===== src/rtl/uart_rx_frame_if.sv =====
// Consumer-facing side of uart_rx_frame: received word, per-word error
// flags, sticky overrun and the valid/ready handshake.
interface uart_rx_frame_if #(
    parameter int DATA_W = 8
);
    logic [DATA_W-1:0] rx_data;
    logic              rx_valid;
    logic              rx_ready;
    logic              parity_err;
    logic              frame_err;
    logic              overrun;

    modport master (
        output rx_data,
        output rx_valid,
        output parity_err,
        output frame_err,
        output overrun,
        input  rx_ready
    );

    modport slave (
        input  rx_data,
        input  rx_valid,
        input  parity_err,
        input  frame_err,
        input  overrun,
        output rx_ready
    );
endinterface


===== src/rtl/uart_rx_frame.sv =====
// Parametrised UART receiver: line synchroniser, mid-bit sampling FSM and
// a valid/ready output register carrying parity/framing/overrun status.
module uart_rx_frame #(
    parameter int DATA_W      = 8,
    parameter int PARITY      = 0,
    parameter int STOP_BITS   = 1,
    parameter int BAUD_W      = 20,
    parameter int SYNC_STAGES = 2
) (
    input  logic              clk,
    input  logic              rst,
    input  logic              rx_en,
    input  logic [BAUD_W-1:0] baud_div,
    input  logic              rx_in,
    output logic              busy,
    uart_rx_frame_if.master   rx_if
);
    localparam logic [2:0] S_IDLE  = 3'd0;
    localparam logic [2:0] S_START = 3'd1;
    localparam logic [2:0] S_DATA  = 3'd2;
    localparam logic [2:0] S_PAR   = 3'd3;
    localparam logic [2:0] S_STOP  = 3'd4;

    localparam logic [3:0] LAST_DATA = 4'(DATA_W - 1);
    localparam logic [3:0] LAST_STOP = 4'(STOP_BITS - 1);
    localparam logic       HAS_PAR   = (PARITY != 0);
    localparam logic       ODD       = (PARITY == 2);

    logic [SYNC_STAGES-1:0] r_sync;
    logic                   r_prev;
    logic [2:0]             r_state;
    logic [BAUD_W-1:0]      r_cnt;
    logic [3:0]             r_bit;
    logic [DATA_W-1:0]      r_shift;
    logic                   r_par;
    logic                   r_perr;
    logic                   r_ferr;

    logic [DATA_W-1:0]      r_data;
    logic                   r_valid;
    logic                   r_perr_o;
    logic                   r_ferr_o;
    logic                   r_ovr;

    logic                   w_rxs;
    logic                   w_fall;
    logic [BAUD_W-1:0]      w_bd;
    logic [BAUD_W-1:0]      w_tgt;
    logic                   w_tick;
    logic                   w_ferr;
    logic                   w_load;
    logic                   w_hs;

    assign w_rxs  = r_sync[SYNC_STAGES-1];
    assign w_fall = r_prev & ~w_rxs;

    // START waits half a bit so every later sample lands mid-bit
    assign w_bd   = (baud_div < BAUD_W'(4)) ? BAUD_W'(4) : baud_div;
    assign w_tgt  = (r_state == S_START) ? (w_bd >> 1)
                                         : (w_bd - BAUD_W'(1));
    assign w_tick = (r_cnt == w_tgt);

    assign w_ferr = r_ferr | ~w_rxs;
    assign w_load = rx_en & w_tick & (r_state == S_STOP)
                  & (r_bit == LAST_STOP);
    assign w_hs   = r_valid & rx_if.rx_ready;

    assign busy             = (r_state != S_IDLE);
    assign rx_if.rx_data    = r_data;
    assign rx_if.rx_valid   = r_valid;
    assign rx_if.parity_err = r_perr_o;
    assign rx_if.frame_err  = r_ferr_o;
    assign rx_if.overrun    = r_ovr;

    always_ff @(posedge clk) begin
        if (rst) begin
            r_sync <= '1;
            r_prev <= 1'b1;
        end else begin
            r_sync <= {r_sync[SYNC_STAGES-2:0], rx_in};
            r_prev <= w_rxs;
        end
    end

    always_ff @(posedge clk) begin
        if (rst) begin
            r_state <= S_IDLE;
            r_cnt   <= '0;
            r_bit   <= '0;
            r_shift <= '0;
            r_par   <= 1'b0;
            r_perr  <= 1'b0;
            r_ferr  <= 1'b0;
        end else if (!rx_en) begin
            r_state <= S_IDLE;
            r_cnt   <= '0;
            r_bit   <= '0;
        end else if (r_state == S_IDLE) begin
            if (w_fall) begin
                r_state <= S_START;
                r_cnt   <= '0;
                r_bit   <= '0;
                r_par   <= 1'b0;
                r_perr  <= 1'b0;
                r_ferr  <= 1'b0;
            end
        end else if (!w_tick) begin
            r_cnt <= r_cnt + BAUD_W'(1);
        end else begin
            r_cnt <= '0;
            unique case (r_state)
                S_START: r_state <= w_rxs ? S_IDLE : S_DATA;
                S_DATA: begin
                    r_shift <= {w_rxs, r_shift[DATA_W-1:1]};
                    r_par   <= r_par ^ w_rxs;
                    if (r_bit == LAST_DATA) begin
                        r_bit   <= '0;
                        r_state <= HAS_PAR ? S_PAR : S_STOP;
                    end else begin
                        r_bit <= r_bit + 4'd1;
                    end
                end
                S_PAR: begin
                    r_perr  <= r_par ^ w_rxs ^ ODD;
                    r_state <= S_STOP;
                end
                S_STOP: begin
                    r_ferr <= w_ferr;
                    if (r_bit == LAST_STOP) begin
                        r_bit   <= '0;
                        r_state <= S_IDLE;
                    end else begin
                        r_bit <= r_bit + 4'd1;
                    end
                end
                default: r_state <= S_IDLE;
            endcase
        end
    end

    always_ff @(posedge clk) begin
        if (rst) begin
            r_data   <= '0;
            r_valid  <= 1'b0;
            r_perr_o <= 1'b0;
            r_ferr_o <= 1'b0;
            r_ovr    <= 1'b0;
        end else begin
            if (w_load && r_valid && !rx_if.rx_ready)
                r_ovr <= 1'b1;
            else if (w_hs)
                r_ovr <= 1'b0;

            if (w_load && (!r_valid || rx_if.rx_ready)) begin
                r_data   <= r_shift;
                r_perr_o <= r_perr;
                r_ferr_o <= w_ferr;
                r_valid  <= 1'b1;
            end else if (w_hs) begin
                r_valid <= 1'b0;
            end
        end
    end
endmodule

===== src/flat_wrapper.sv =====
// flat-port wrapper written by rule: the top's interface ports become plain ports
module uart_rx_frame_flat 
#(
    parameter int DATA_W      = 8,
    parameter int PARITY      = 0,
    parameter int STOP_BITS   = 1,
    parameter int BAUD_W      = 20,
    parameter int SYNC_STAGES = 2
)
  (clk, rst, rx_en, baud_div, rx_in, busy, rx_if_rx_data, rx_if_rx_valid, rx_if_parity_err, rx_if_frame_err, rx_if_overrun, rx_if_rx_ready);
  uart_rx_frame_if #(.DATA_W(DATA_W)) rx_if_i ();
  input  logic clk;
  input  logic rst;
  input  logic rx_en;
  input  logic [BAUD_W-1:0] baud_div;
  input  logic rx_in;
  output logic busy;
  output wire logic [$bits(rx_if_i.rx_data)-1:0] rx_if_rx_data;
  output wire logic [$bits(rx_if_i.rx_valid)-1:0] rx_if_rx_valid;
  output wire logic [$bits(rx_if_i.parity_err)-1:0] rx_if_parity_err;
  output wire logic [$bits(rx_if_i.frame_err)-1:0] rx_if_frame_err;
  output wire logic [$bits(rx_if_i.overrun)-1:0] rx_if_overrun;
  input wire logic [$bits(rx_if_i.rx_ready)-1:0] rx_if_rx_ready;
  assign rx_if_rx_data = rx_if_i.rx_data;
  assign rx_if_rx_valid = rx_if_i.rx_valid;
  assign rx_if_parity_err = rx_if_i.parity_err;
  assign rx_if_frame_err = rx_if_i.frame_err;
  assign rx_if_overrun = rx_if_i.overrun;
  assign rx_if_i.rx_ready = rx_if_rx_ready;
  uart_rx_frame #(.DATA_W(DATA_W), .PARITY(PARITY), .STOP_BITS(STOP_BITS), .BAUD_W(BAUD_W), .SYNC_STAGES(SYNC_STAGES)) u_core (.clk(clk), .rst(rst), .rx_en(rx_en), .baud_div(baud_div), .rx_in(rx_in), .busy(busy), .rx_if(rx_if_i));
endmodule

===== config.mk =====
export PLATFORM = ihp-sg13g2
export DESIGN_NAME = uart_rx_frame_flat
export DESIGN_NICKNAME = d
export VERILOG_FILES = /design/src/rtl/uart_rx_frame_if.sv /design/src/rtl/uart_rx_frame.sv /design/src/flat_wrapper.sv
export SDC_FILE = /design/constraint.sdc
export NUM_CORES = 1
export LEC_CHECK = 0
export ABC_AREA = 1
export BUFFER_PORTS_ARGS = -buffer_cell sg13g2_buf_2
export CORE_ASPECT_RATIO = 0.9
export CORE_MARGIN = 24
export CORE_UTILIZATION = 50
export CTS_CLUSTER_DIAMETER = 40
export DETAILED_ROUTE_END_ITERATION = 12
export PLACE_DENSITY = 0.79
export SYNTH_ARGS = -nofsm -noshare
export SYNTH_HDL_FRONTEND = slang
export SYNTH_SLANG_ARGS = --single-unit

===== constraint.sdc =====
create_clock -name clk -period 4.7 [get_ports clk]
set_input_delay 0 -clock clk [delete_from_list [all_inputs] [get_ports clk]]
set_output_delay 0 -clock clk [all_outputs]
set_load 0.005 [all_outputs]

== Yosys cells after proc, flatten, opt, wreduce, memory -nomap -nowiden ==
Cells that the tools add are included.

* Add/sub/neg operators: 3
* Multiply operators: 0
* Divide/modulo/power cells: 0
* Magnitude comparators: 1
* Eq/ne operators: 9
* Shifts and indexed selects: 0
* Mux-type cells: 31
* Bitwise gates (word level): 10
* Reduce and logical (&&, ||, !) cells: 23

{| class="wikitable"
|+ Operators with widths
! operator !! count
|-
| 20-bit two-way mux || 5
|-
| 20-bit by 1-bit adder with 20-bit output (second input constant) || 1
|-
| 20-bit == test || 1
|-
| 20-bit by 3-bit less-than comparator with 1-bit output (second input constant) || 1
|-
| 4-bit two-way mux || 5
|-
| 4-bit AND reduction || 5
|-
| 20-bit by 1-bit subtractor with 20-bit output (second input constant) || 1
|-
| 3-bit two-way mux || 5
|-
| 1-bit two-way mux || 13
|-
| 3-bit case mux with 4 select lines || 1
|-
| 2-bit nonzero test || 6
|-
| 4-bit case mux with 2 select lines || 1
|-
| 3-bit by 2-bit == test with 1-bit output (second input constant) || 2
|-
| 3-bit nonzero test || 2
|-
| 1-bit AND || 5
|-
| 4-bit by 1-bit adder with 4-bit output (second input constant) || 1
|-
| 4-bit by 3-bit == test with 1-bit output (second input constant) || 1
|-
| 4-bit zero test || 1
|-
| 3-bit by 1-bit == test with 1-bit output (second input constant) || 1
|-
| 3-bit == test (second input constant) || 1
|-
| 1-bit logical AND || 3
|-
| 3-bit zero test || 1
|-
| 3-bit by 1-bit != test with 1-bit output (second input constant) || 1
|-
| 3-bit != test (second input constant) || 1
|-
| 9 further kinds || 12
|}

* Flip-flop bits (word level): 53
* Bits in latches: 0
* RAM bits: 0
* ROM bits: 0
* Bits of input ports: 25
* Logic and storage cells: 91
* Memories kept: 0

== Longest topological paths before layout ==
Gate-level depths: netlist of run 1.

* Depth in word-level cells: 11
* Depth in mapped cells: 27

== Worst setup path after synthesis of run 1 ==
Ideal clock, no wire load.

* Path kind: reg2reg
* From: register u_core.r_state[0]
* To: register u_core.r_ferr_o, in the netlist u_core.rx_if.frame_err
* Data arrival time: 2.025 ns
* Setup slack: 2.545 ns
* Stages on the path, launching flop included: 26
* Path buffers: 4
* Period minus slack after synthesis: 2.155 ns
* Path through: dfrbpq_1 -> buf_1 -> inv_1 -> nor3_1 -> buf_1 -> inv_1 -> o21ai_1 -> o21ai_1 -> xnor2_1 -> nor2_1 -> nand2_1 -> nor2_1 -> nor2b_1 -> nand2_1 -> nor2_1 -> nand3_1 -> nor2_1 -> nand3_1 -> nor2b_1 -> nand2_2 -> nor2_2 -> nand3_1 -> buf_2 -> buf_8 -> nor2_2 -> nor3_2

* Word-level cells in the longest chain between the ends: 7
* Elaborated cells on any way between the ends: 8

{| class="wikitable"
|+ RTL lines
! element !! RTL line !! source
|-
| from (decl) || uart_rx_frame.sv:31 || <nowiki>logic [2:0] r_state;</nowiki>
|-
| from (signal assigned) || uart_rx_frame.sv:112 || <nowiki>S_START: r_state <= w_rxs ? S_IDLE : S_DATA;</nowiki>
|-
| from (signal assigned) || uart_rx_frame.sv:118 || <nowiki>r_state <= HAS_PAR ? S_PAR : S_STOP;</nowiki>
|-
| 3-bit by 1-bit == test with 1-bit output || uart_rx_frame.sv:59 || <nowiki>assign w_tgt = (r_state == S_START) ? (w_bd >> 1)</nowiki>
|-
| 20-bit two-way mux || uart_rx_frame.sv:59 ||
|-
| 20-bit == test || uart_rx_frame.sv:61 || <nowiki>assign w_tick = (r_cnt == w_tgt);</nowiki>
|-
| 1-bit AND || uart_rx_frame.sv:64 || <nowiki>assign w_load = rx_en & w_tick & (r_state == S_STOP)</nowiki>
|-
| 1-bit AND (*) || uart_rx_frame.sv:64 ||
|-
| 1-bit AND (*) || uart_rx_frame.sv:65 || <nowiki>& (r_bit == LAST_STOP);</nowiki>
|-
| 1-bit logical AND (*) || uart_rx_frame.sv:154 || <nowiki>if (w_load && (!r_valid || rx_if.rx_ready)) begin</nowiki>
|-
| to (signal assigned) || uart_rx_frame.sv:157 || <nowiki>r_ferr_o <= w_ferr;</nowiki>
|-
| to (decl) || uart_rx_frame.sv:42 || <nowiki>logic r_ferr_o;</nowiki>
|}

Mark *: on every way between the ends. The rest lies on a longest branch, timed or not.
A chain may end at the register's enable or synchronous reset.

== Worst setup path after layout of run 1 ==
* From: input baud_div[17]
* To: register u_core.r_valid, in the netlist u_core.rx_if.rx_valid

* Word-level cells in the longest chain between the ends: 10
* Elaborated cells on any way between the ends: 11

{| class="wikitable"
|+ RTL lines
! element !! RTL line !! source
|-
| from (decl) || flat_wrapper.sv:15 || <nowiki>input logic [BAUD_W-1:0] baud_div;</nowiki>
|-
| 20-bit by 3-bit less-than comparator with 1-bit output || uart_rx_frame.sv:58 || <nowiki>assign w_bd = (baud_div < BAUD_W'(4)) ? BAUD_W'(4) : baud_div;</nowiki>
|-
| 20-bit two-way mux (*) || uart_rx_frame.sv:58 ||
|-
| 20-bit by 1-bit subtractor with 20-bit output || uart_rx_frame.sv:60 || <nowiki>: (w_bd - BAUD_W'(1));</nowiki>
|-
| 20-bit two-way mux (*) || uart_rx_frame.sv:59 ||
|-
| 20-bit == test (*) || uart_rx_frame.sv:61 ||
|-
| 1-bit AND (*) (2 in a row) || uart_rx_frame.sv:64 ||
|-
| 1-bit AND (*) || uart_rx_frame.sv:65 ||
|-
| 1-bit logical AND (*) || uart_rx_frame.sv:154 ||
|-
| 1-bit two-way mux / 2-bit nonzero test (equally long branches) || - ||
|-
| to (signal assigned) || uart_rx_frame.sv:144 || <nowiki>r_valid <= 1'b0;</nowiki>
|-
| to (signal assigned) || uart_rx_frame.sv:158 || <nowiki>r_valid <= 1'b1;</nowiki>
|-
| to (signal assigned) || uart_rx_frame.sv:160 || <nowiki>r_valid <= 1'b0;</nowiki>
|-
| to (decl) || uart_rx_frame.sv:40 || <nowiki>logic r_valid;</nowiki>
|}

Marks and branches as above.

==> metrics.txt, run 1 <==
Max-Cap Viols 0; Startpoint Class input pin; wire per inst around 19 µm; LEAKAGE about 350 nW; min setup slack post-route roughly 1.5 ns; fraction of the mapped netlist area in simple logic gates 0.421; site row count 28; CORE AREA ~13000 µm²; Final TNS setup 0 ns; post-synth top area share 0.396; Post-synth top flop dfrbpq_1; Max Clk Rate ~320 MHz; Cell Area, Synth 6560 µm²; First-pass DRT Iterations 5; routed wire length around 12000 µm; antenna-violating nets left 0; Syn Inst Count between 500 and 600; Longest Clk Path Bufs 2; top post-synthesis cells by area dfrbpq_1, nand2_1, nor2_1; Worst EP arrival ~3.3 ns; # fillers 753; unique cell type count in the Yosys netlist 29; maximum fanout along the worst path 8; Clock Skew 0.0106 ns; GRT overflow 0; status complete, no violations; tap cells 0; Pint slightly above 0.7 mW; Seq cells post-synth 53; Power Density 118 nW/µm²; sw frac 0.182; number of global-route vias before repair between 3000 and 4000; largest net degree at the start of global routing 9; CTS tree built; Worst-Skew Late Latency approximately 0.24 ns; # IOs 38; DRC errors left 0; Fin. Hold Viols 0; CTS Sinks between 50 and 60; Resize count post-CTS 0; Buffers on Ports 37; die width ~170 µm; multiplexer share of the synthesized area 0; CP Capture Type register; routability cong. approximately 0.5; total CTS buffers 9; largest family of logic cells by synthesized area simple AND/OR/NAND/NOR gates; compound-gate portion of the synthesized area 0.0783; sequential share of power 0.701; Reg clk slew, reported paths ~0.050 ns; Setup-failing EPs final 0; min-delay worst type input pin to register; initial core utilization 0.514; dpl cells between 600 and 700; antenna violations before repair 0; Slew HR 0.842; Clock power frac 0.195; Worst-Margin Slew approximately 0.4 ns; crit-path max cell delay about 0.4 ns; GRT Total Usage 0.0636; highest-delay cell along the critical path dlygate4sd3_1; vias about 3400; P_sw approximately 0.16 mW; Vert. Die Dim 157 µm; CP Data Required Time just under 5 ns; RSZ-0062 raised after global routing false; vias per inst between 5 and 6; nets@finish 657; CP Class input pin to register; most frequent CP cell nand3_1; crit-path cells buf_2 > nor2_1 > nand3_1 > nor2_2 > nand2_2 > o21ai_1 > nand4_1 > nor3_2 > nand3_1 > nor2_2 > nand4_1 > nand2_1 > nand2_2 > nand3_1 > nand3_1 > nor2b_1 > nand2_2 > nor2_2 > nand3_1 > buf_1 > a21oi_1 > dlygate4sd3_1; Final Cycle Share 0.671; layout cell share with drive strength beyond 1 0.133; max-fanout violation count 0; Comb pwr share 0.104; initial DRC count between 300 and 400; die area 26400 µm²; Antenna Cells 0; Non-Filler Instances between 600 and 700; Mean Syn Cell Area around 12 µm²; H-tree depth 3; VDD IR max approximately 3.9 mV; post-synth top area cell dfrbpq_1; HPWL after detailed placement between 9000 and 10000 µm; min Tclk post-route 3.15 ns; Slew Viols, Final 0; Synth-to-Final Area Change 13.6%; first-pass GRT wire length 19900 µm; XOR/XNOR Fraction of Synth Area 0.0199; yosys warns 1; pre-CTS setup slack approximately 1.7 ns; root buffer cell buf_4; Seq/Total Area, Yosys 0.396
## synthesized netlist by cell type (2+ instances only)
cell type / number
dfrbpq_1: 53
buf_2: 2
nand3_1: 54
buf_8: 2
a21oi_2: 2
and3_1: 2
nand2_1: 114
nand2_2: 6
nor2_1: 68
o21ai_1: 17
nor2_2: 16
nor3_2: 11
nor2b_1: 11
a22oi_1: 2
nand2b_1: 8
nand4_1: 9
nor3_1: 23
xnor2_1: 8
a21oi_1: 31
buf_1: 9
inv_1: 70
inv_4: 2
## through the flow
step / power [mW] / instance area, µm² / utilization / hold WS (ns)
floorplan: 0.686 / 6930 / - / 0.0968
global placement: 0.711 / 7230 / 0.567 / 0.161
detailed placement: 0.713 / 7230 / 0.567 / 0.162
CTS: 0.883 / 7440 / 0.584 / 0.0461
global route: 0.912 / 7440 / 0.584 / 0.0668
finish: 0.877 / 7440 / 0.584 / 0.0556
## area by class of cell
class	instances	area (µm²)	area share
multi-input combinational	387	3400	0.457
sequential	53	2600	0.349
timing repair buffer	56	510	0.0685
inverter	72	403	0.0541
tie	53	385	0.0517
clock buffer	9	131	0.0175
clock inverter	3	16.3	0.00219
## worst max-delay path, delay by kind of cell
family | cells | cell delay, ns
buffers and inverters | 3 | 0.71
AO/OA/AOI/OAI | 2 | 0.23
AND/OR/NAND/NOR | 17 | 2.33
## registers in the layout (all words and copies together), names as in the netlist, 2 cells and up
signal and cells:
u_core.r_cnt 20, u_core.rx_if.rx_data 8, u_core.r_bit 4, u_core.r_state 3, u_core.r_sync 2, u_core.r_shift 8
## layout by cell type, fill, tap and decap left out
cell type / instances
a21o_1: 1
a21oi_1: 31
a21oi_2: 2
a221oi_1: 1
a22oi_1: 2
and3_1: 2
buf_1: 15
buf_2: 37
buf_4: 9
dfrbpq_1: 53
dlygate4sd3_1: 4
inv_1: 73
inv_4: 2
nand2_1: 114
nand2_2: 6
nand2b_1: 8
nand3_1: 54
nand3b_1: 1
nand4_1: 9
nor2_1: 68
nor2_2: 16
nor2b_1: 11
nor2b_2: 1
nor3_1: 23
nor3_2: 11
o21ai_1: 17
tiehi: 53
xnor2_1: 8
xor2_1: 1
## path summary, 6_finish.rpt
kind                     startpoint                    end  slack (ns)  cells after the start
setup / recovery       baud_div[17]  u_core.rx_if.rx_valid        1.55                     22
hold / removal                rx_en           u_core.r_par        0.06                      5
setup reg to reg  u_core.r_state[0]  u_core.rx_if.rx_valid        1.58                     22
hold reg to reg    u_core.r_sync[0]       u_core.r_sync[1]        0.27                      1
## timing repair
action / 4_1_cts / 5_1_grt
setup buffers: 0 / 0
endpoints found under the hold margin: 5 / 0
hold buffers: 4 / 0
## routing by layer
layer   vias to the layer above  global-route usage  routed length, µm
Metal5                        -                   0                  0
Metal4                        0             0.00225                393
Metal3                       69              0.0982               5180
Metal2                     1483               0.162               6390
Metal1                     1883                   -                  -
## power groups by stage
| stage | Sequential, mW | Combinational, mW | Clock (mW) |
|---|---|---|---|
| final | 0.615 | 0.0914 | 0.171 |
| after global routing | 0.614 | 0.104 | 0.194 |
| after CTS | 0.615 | 0.0903 | 0.178 |
| after detailed placement | 0.624 | 0.0883 | 0 |
| after global placement | 0.624 | 0.0864 | 0 |
| after floorplan | 0.623 | 0.0626 | 0 |
## cells by family after synthesis
group | Yosys count
flip-flops | 53
AO/OA/AOI/OAI | 54
other | 1
buffers and inverters | 86
XOR/XNOR | 9
AND/OR/NAND/NOR | 324
Note: power is estimated with default switching activity, not from simulation.
==> run 2, diff against run 1 <==
==> constraint.sdc (replaced) <==
create_clock -name clk -period 3.2 [get_ports clk]
set_input_delay 0 -clock clk [delete_from_list [all_inputs] [get_ports clk]]
set_output_delay 0 -clock clk [all_outputs]
set_load 0.005 [all_outputs]
==> run 2 against run 1 <==
Net effect:
- clock skew fell by 0.0039 ns
- sequential power rose by 47%
- total power grew 47%
- critical path depth rose by 3
- global-route usage grew 0.31 points
- core utilization is 0.53 points higher
- register-to-register slack got worse by 1.2 ns
- critical path type unchanged
- largest power group unchanged
==> metrics.txt, run 2 (same netlist as run 1, synthesis figures left out) <==
layout cell share with drive strength beyond 1 0.138 (was 0.133); CP Capture Type register (unchanged); First-pass DRT Iterations 4 (was 5); commonest non-fill, non-tap cells in the layout nand2_1, inv_1, nor2_1 (unchanged); Clock Skew 0.00670 ns (was 0.0106 ns); Reg clk slew, reported paths 0.05 ns (about the same); hold_sp rx_en (unchanged); reg2reg start u_core.r_state[0] (unchanged); die width 169 µm (unchanged); Worst EP arrival 3.05 ns (was 3.27 ns); vias per inst 5.43 (about the same); min setup slack post-route 0.265 ns (was 1.55 ns); Worst Setup SP baud_div[17] (unchanged); highest-delay cell along the critical path dlygate4sd3_1 (unchanged); total CTS buffers 9 (unchanged); first-pass GRT wire length 20900 µm (was 19900 µm); LEAKAGE 343 nW (was 350 nW); GRT Total Usage 0.0667 (was 0.0636); DRC errors left 0 (unchanged); reg-to-reg slack, setup 0.39 ns (was 1.58 ns); CTS tree built (unchanged); Max-Cap Viols 0 (unchanged); GRT overflow 0 (unchanged); min Tclk post-route ~3 ns; Antenna Cells 0 (unchanged); tap cells 0 (unchanged); Hold EP u_core.r_perr (was u_core.r_par); max-fanout violation count 0 (unchanged); # IOs 38 (unchanged); pre-CTS setup slack 0.234 ns (was 1.69 ns); Reg with most FFs u_core.r_cnt (unchanged); initial DRC count 279 (was 304); hold-critical path depth 5 (unchanged); CP Class input pin to register (unchanged); capturing point of the worst reg2reg path u_core.rx_if.rx_valid (unchanged); wire per inst 19.2 µm (was 18.9 µm); Synth-to-Final Area Change 14.6% (was 13.6%); routed wire length 12300 µm (was 12000 µm); initial core utilization 0.514 (unchanged); maximum fanout along the worst path 7 (was 8); Non-Filler Instances 639 (was 633); Worst-Skew Late Latency 0.24 ns (about the same); Final Cycle Share 0.917; most frequent CP cell nand3_1 (unchanged); status complete, no violations (unchanged); hold_ws 0.0549 ns (was 0.0556 ns); dpl cells 618 (was 617); R2R depth 24 (was 22); RSZ-0062 raised after global routing false (unchanged); Final TNS setup 0 ns (unchanged); commonest non-fill, non-tap cell in the layout nand2_1 (unchanged); VDD IR max 2.42 mV (was 3.92 mV); H-tree depth 3 (unchanged); die area 26400 µm² (unchanged); Startpoint Class input pin (unchanged); Metal3 WL post-DR 5100 µm (was 5180 µm); Buffers on Ports 37 (unchanged); Vert. Die Dim 157 µm (unchanged); CTS Sinks 53 (unchanged); vias 3467 (was 3435); min-delay worst type input pin to register (unchanged); nets@finish 663 (was 657); antenna-violating nets left 0 (unchanged); Power Density 172 nW/µm² (was 118 nW/µm²); CORE AREA 12800 µm² (unchanged); root buffer cell buf_4 (unchanged); Metal2 wire length 6890 µm (was 6390 µm); Longest Clk Path Bufs 2 (unchanged); Metal4 Wirelength 266 µm (was 393 µm); Slew HR 0.866 (was 0.842); Fin. Hold Viols 0 (unchanged); Max Clk Rate approximately 340 MHz; Setup-failing EPs final 0 (unchanged); # fillers 762 (was 753); antenna violations before repair 0 (unchanged); HPWL after detailed placement 10200 µm (was 9830 µm); routability cong. 0.487 (about the same); number of global-route vias before repair 3521 (was 3457); CP Data Required Time 3.32 ns (was 4.82 ns); site row count 28 (unchanged); largest net degree at the start of global routing 9 (unchanged); Largest register FFs 20 (unchanged); Worst-Margin Slew 0.336 ns (was 0.396 ns); crit-path max cell delay 0.38 ns (was 0.39 ns); Slew Viols, Final 0 (unchanged)
## run 2: cell count changes in the layout (fill, tap and decap cells not counted)
| cell | change |
|---|---|
| buf_2 | +1 |
| nor3_2 | +1 |
| buf_1 | +3 |
| buf_4 | +2 |
| nor3_1 | -1 |
## run 2: what timing repair did
item | 4_1_cts | 5_1_grt
endpoints found under the setup margin | 0 | 1
hold buffers | 4 | 0
hold endpoints to repair | 5 | 0
setup buffers | 0 | 5
resized for setup | 0 | 3
## run 2: report_power, final
part / switching, mW / internal [mW]
clock: 0.147 / 0.107
sequential: 0.00435 / 0.900
combinational: 0.0878 / 0.0469
## run 2: worst max-delay path by stage
stage                              end  slack (ns)  cells after the start
6_report         u_core.rx_if.rx_valid        0.27                     25
5_1_grt          u_core.rx_if.rx_valid       0.008                     25
4_1_cts          u_core.rx_if.rx_valid        0.13                     23
3_5_place_dp   u_core.rx_if.rx_data[1]        0.23                     23
3_3_place_gp   u_core.rx_if.rx_data[1]        0.34                     23
2_1_floorplan   u_core.rx_if.frame_err        1.04                     25
## run 2: worst max-delay path: cells and delay by family
family | cells | cell delay (ns)
buffers and inverters | 6 | 0.91
and+or+nand+nor | 16 | 1.83
AOI/OAI and AO/OA | 3 | 0.28
## run 2: through the flow
stage | cell area (µm²) | util | power, mW
finish | 7510 | 0.589 | 1.29
global route | 7510 | 0.589 | 1.34
CTS | 7450 | 0.584 | 1.30
detailed placement | 7240 | 0.568 | 1.05
global placement | 7240 | 0.568 | 1.04
floorplan | 6930 | - | 1.01
## run 2: layout make-up
| type | count | area [µm²] | share of cell area |
|---|---|---|---|
| multi-input cells | 387 | 3410 | 0.454 |
| tie cells | 53 | 385 | 0.0512 |
| inverters | 72 | 403 | 0.0536 |
| flip-flops and latches | 53 | 2600 | 0.346 |
| clock buffers | 9 | 131 | 0.0174 |
| clock inverters | 3 | 16.3 | 0.00217 |
| repair buffers | 62 | 570 | 0.0758 |
## run 2: per-layer routing
metal	GRT usage	up-vias	share of wire
Metal1	-	1898	-
Metal2	0.178	1511	0.56
Metal3	0.0988	58	0.42
Metal4	0	0	0.022
Metal5	0	-	0
==> run 3, diff against run 2 <==
==> constraint.sdc (replaced) <==
create_clock -name clk -period 3.7 [get_ports clk]
set_input_delay 0 -clock clk [delete_from_list [all_inputs] [get_ports clk]]
set_output_delay 0 -clock clk [all_outputs]
set_load 0.005 [all_outputs]
==> run 3 against run 2 <==
Net effect:
- hold slack got worse by 0.020 ns
- final cell count fell by 1.3%
- worst setup slack improved by 0.58 ns
- clock skew fell by 0.0025 ns
- non-clock buffer count fell by 8
- clock power fell by 12%
==> metrics.txt, run 3 (same netlist as run 1, synthesis figures left out) <==
status complete, no violations (unchanged); Slew Viols, Final 0 (unchanged); Buf/Inv on CP 3 (was 6); First-pass DRT Iterations 4 (unchanged); VDD IR max 3.49 mV (was 2.42 mV); Slew HR 0.839 (was 0.866); CP Capture Type register (unchanged); Fin. Hold Viols 0 (unchanged); first-pass GRT wire length 20300 µm (was 20900 µm); Antenna Cells 0 (unchanged); vias 3453 (was 3467); GRT Total Usage 0.0646 (was 0.0667); commonest non-fill, non-tap cells in the layout nand2_1, inv_1, nor2_1 (unchanged); Setup-failing EPs final 0 (unchanged); Power Density 151 nW/µm² (was 172 nW/µm²); HPWL after detailed placement 9880 µm (was 10200 µm); initial core utilization 0.514 (unchanged); root buffer cell buf_4 (unchanged); Worst-Margin Slew 0.405 ns (was 0.336 ns); sw frac 0.188 (was 0.185); Reg with most FFs u_core.r_cnt (unchanged); nets@finish 655 (was 663); crit-path cells inv_1 > nor3_1 > buf_1 > nand2_1 > o21ai_1 > xnor2_1 > nor2_1 > nand2_1 > nor2_1 > nor2b_1 > nand2_1 > nor2_1 > nand3_1 > nor2_1 > nand3_1 > nor2b_1 > nand2_2 > nor2_2 > nand3_1 > buf_1 > nor2_1 > nor3_2; # IOs 38 (unchanged); LEAKAGE 356 nW (was 343 nW); CTS tree built (unchanged); Final TNS setup 0 ns (unchanged); antenna violations before repair 0 (unchanged); Clock Skew 0.00423 ns (was 0.00670 ns); Max-Cap Viols 0 (unchanged); CP delay by family, top simple AND/OR/NAND/NOR gates (unchanged); tap cells 0 (unchanged); Worst-Skew Late Latency 0.24 ns (about the same); Largest register FFs 20 (unchanged); maximum fanout along the worst path 8 (was 7); H-tree depth 3 (unchanged); highest-delay cell along the critical path nor3_1 (was dlygate4sd3_1); Startpoint Class register (was input pin); most frequent CP cell nor2_1 (was nand3_1); die area 26400 µm² (unchanged); CORE AREA 12800 µm² (unchanged); Synth-to-Final Area Change 13.1% (was 14.6%); Clock power frac 0.199 (was 0.196); Final Cycle Share 0.771; Reg clk slew, reported paths 0.05 ns (about the same); hold_ws 0.0352 ns (was 0.0549 ns); commonest non-fill, non-tap cell in the layout nand2_1 (unchanged); Pint 0.910 mW (was 1.05 mW); P_sw 0.210 mW (was 0.239 mW); Setup Buffers After CTS 0 (unchanged); initial DRC count 241 (was 279); GRT overflow 0 (unchanged); antenna-violating nets left 0 (unchanged); DRC errors left 0 (unchanged); routability cong. 0.486 (was 0.487); min Tclk post-route 2.85 ns; Comb pwr share 0.104 (about the same); Longest Clk Path Bufs 2 (unchanged); number of global-route vias before repair 3494 (was 3521); sequential share of power 0.697 (was 0.700); RSZ-0062 raised after global routing false (unchanged); total CTS buffers 9 (unchanged); Worst EP arrival 2.97 ns (was 3.05 ns); min-delay worst type input pin to register (unchanged); routed wire length 12000 µm (was 12300 µm); CP Class register to register (was input pin to register); largest net degree at the start of global routing 9 (unchanged); site row count 28 (unchanged); Vert. Die Dim 157 µm (unchanged); die width 169 µm (unchanged); Max Clk Rate between 300 and 400 MHz; CTS Sinks 53 (unchanged); # fillers 741 (was 762); max-fanout violation count 0 (unchanged); Buffers on Ports 37 (unchanged); vias per inst 5.47 (was 5.43); crit-path max cell delay 0.33 ns (was 0.38 ns); layout cell share with drive strength beyond 1 0.133 (was 0.138); CP Data Required Time 3.82 ns (was 3.32 ns); wire per inst 19.1 µm (was 19.2 µm)
[run 3: cell count changes in the layout (fill, tap and decap cells not counted), sizes merged]
cell,delta
dlygate4sd3,-2
buf,-6
[run 3: path summary, 6_finish.rpt]
kind | from | endpoint | slack [ns] | cells after the start
min reg2reg | u_core.r_sync[0] | u_core.r_sync[1] | 0.28 | 1
min | rst | u_core.r_cnt[19] | 0.04 | 4
max | u_core.r_state[0] | u_core.rx_if.rx_data[7] | 0.85 | 22
max reg2reg | u_core.r_state[0] | u_core.rx_if.rx_data[7] | 0.85 | 22
[run 3: timing repair]
item                      4_1_cts  5_1_grt
gates resized for setup         0        0
hold endpoints to repair        2        0
hold buffers                    2        0
[run 3: layout make-up]
cell class,instances,area [µm²],share of cell area
timing repair buffer,54,477,0.0644
tie,53,385,0.0519
clock buffer,9,131,0.0176
multi-input combinational,387,3400,0.459
inverter,72,403,0.0543
sequential,53,2600,0.350
clock inverter,3,16.3,0.00220
[run 3: metrics by stage]
| step | setup slack, ns | utilization | instance area [µm²] | std cells | power [mW] |
|---|---|---|---|---|---|
| floorplan | 1.54 | - | 6930 | 579 | 0.871 |
| global placement | 0.775 | 0.567 | 7230 | 617 | 0.903 |
| detailed placement | 0.716 | 0.567 | 7230 | 617 | 0.906 |
| CTS | 0.849 | 0.581 | 7410 | 631 | 1.12 |
| global route | 0.484 | 0.581 | 7410 | 631 | 1.16 |
| finish | 0.849 | 0.581 | 7410 | 631 | 1.12 |
[run 3: worst register-to-register path: cells and delay by family (launching register included)]
family / cells / stage delay (ns)
AO/OA/AOI/OAI: 1 / 0.06
XOR/XNOR: 1 / 0.08
buffers and inverters: 3 / 0.55
flip-flops: 1 / 0.24
AND/OR/NAND/NOR: 17 / 1.78
[run 3: routing by layer]
metal   vias up  track usage  routed length, µm
Metal5        -            0                  0
Metal4        0            0                274
Metal3       60       0.0981               5130
Metal2     1516        0.169               6640
Metal1     1877            -                  -
[run 3: power by group through the flow]
stage	sequential (mW)	combinational, mW	clock (mW)
after floorplan	0.792	0.0794	0
after global placement	0.793	0.110	0
after detailed placement	0.793	0.113	0
after CTS	0.781	0.114	0.228
after global routing	0.780	0.133	0.248
final	0.781	0.116	0.224
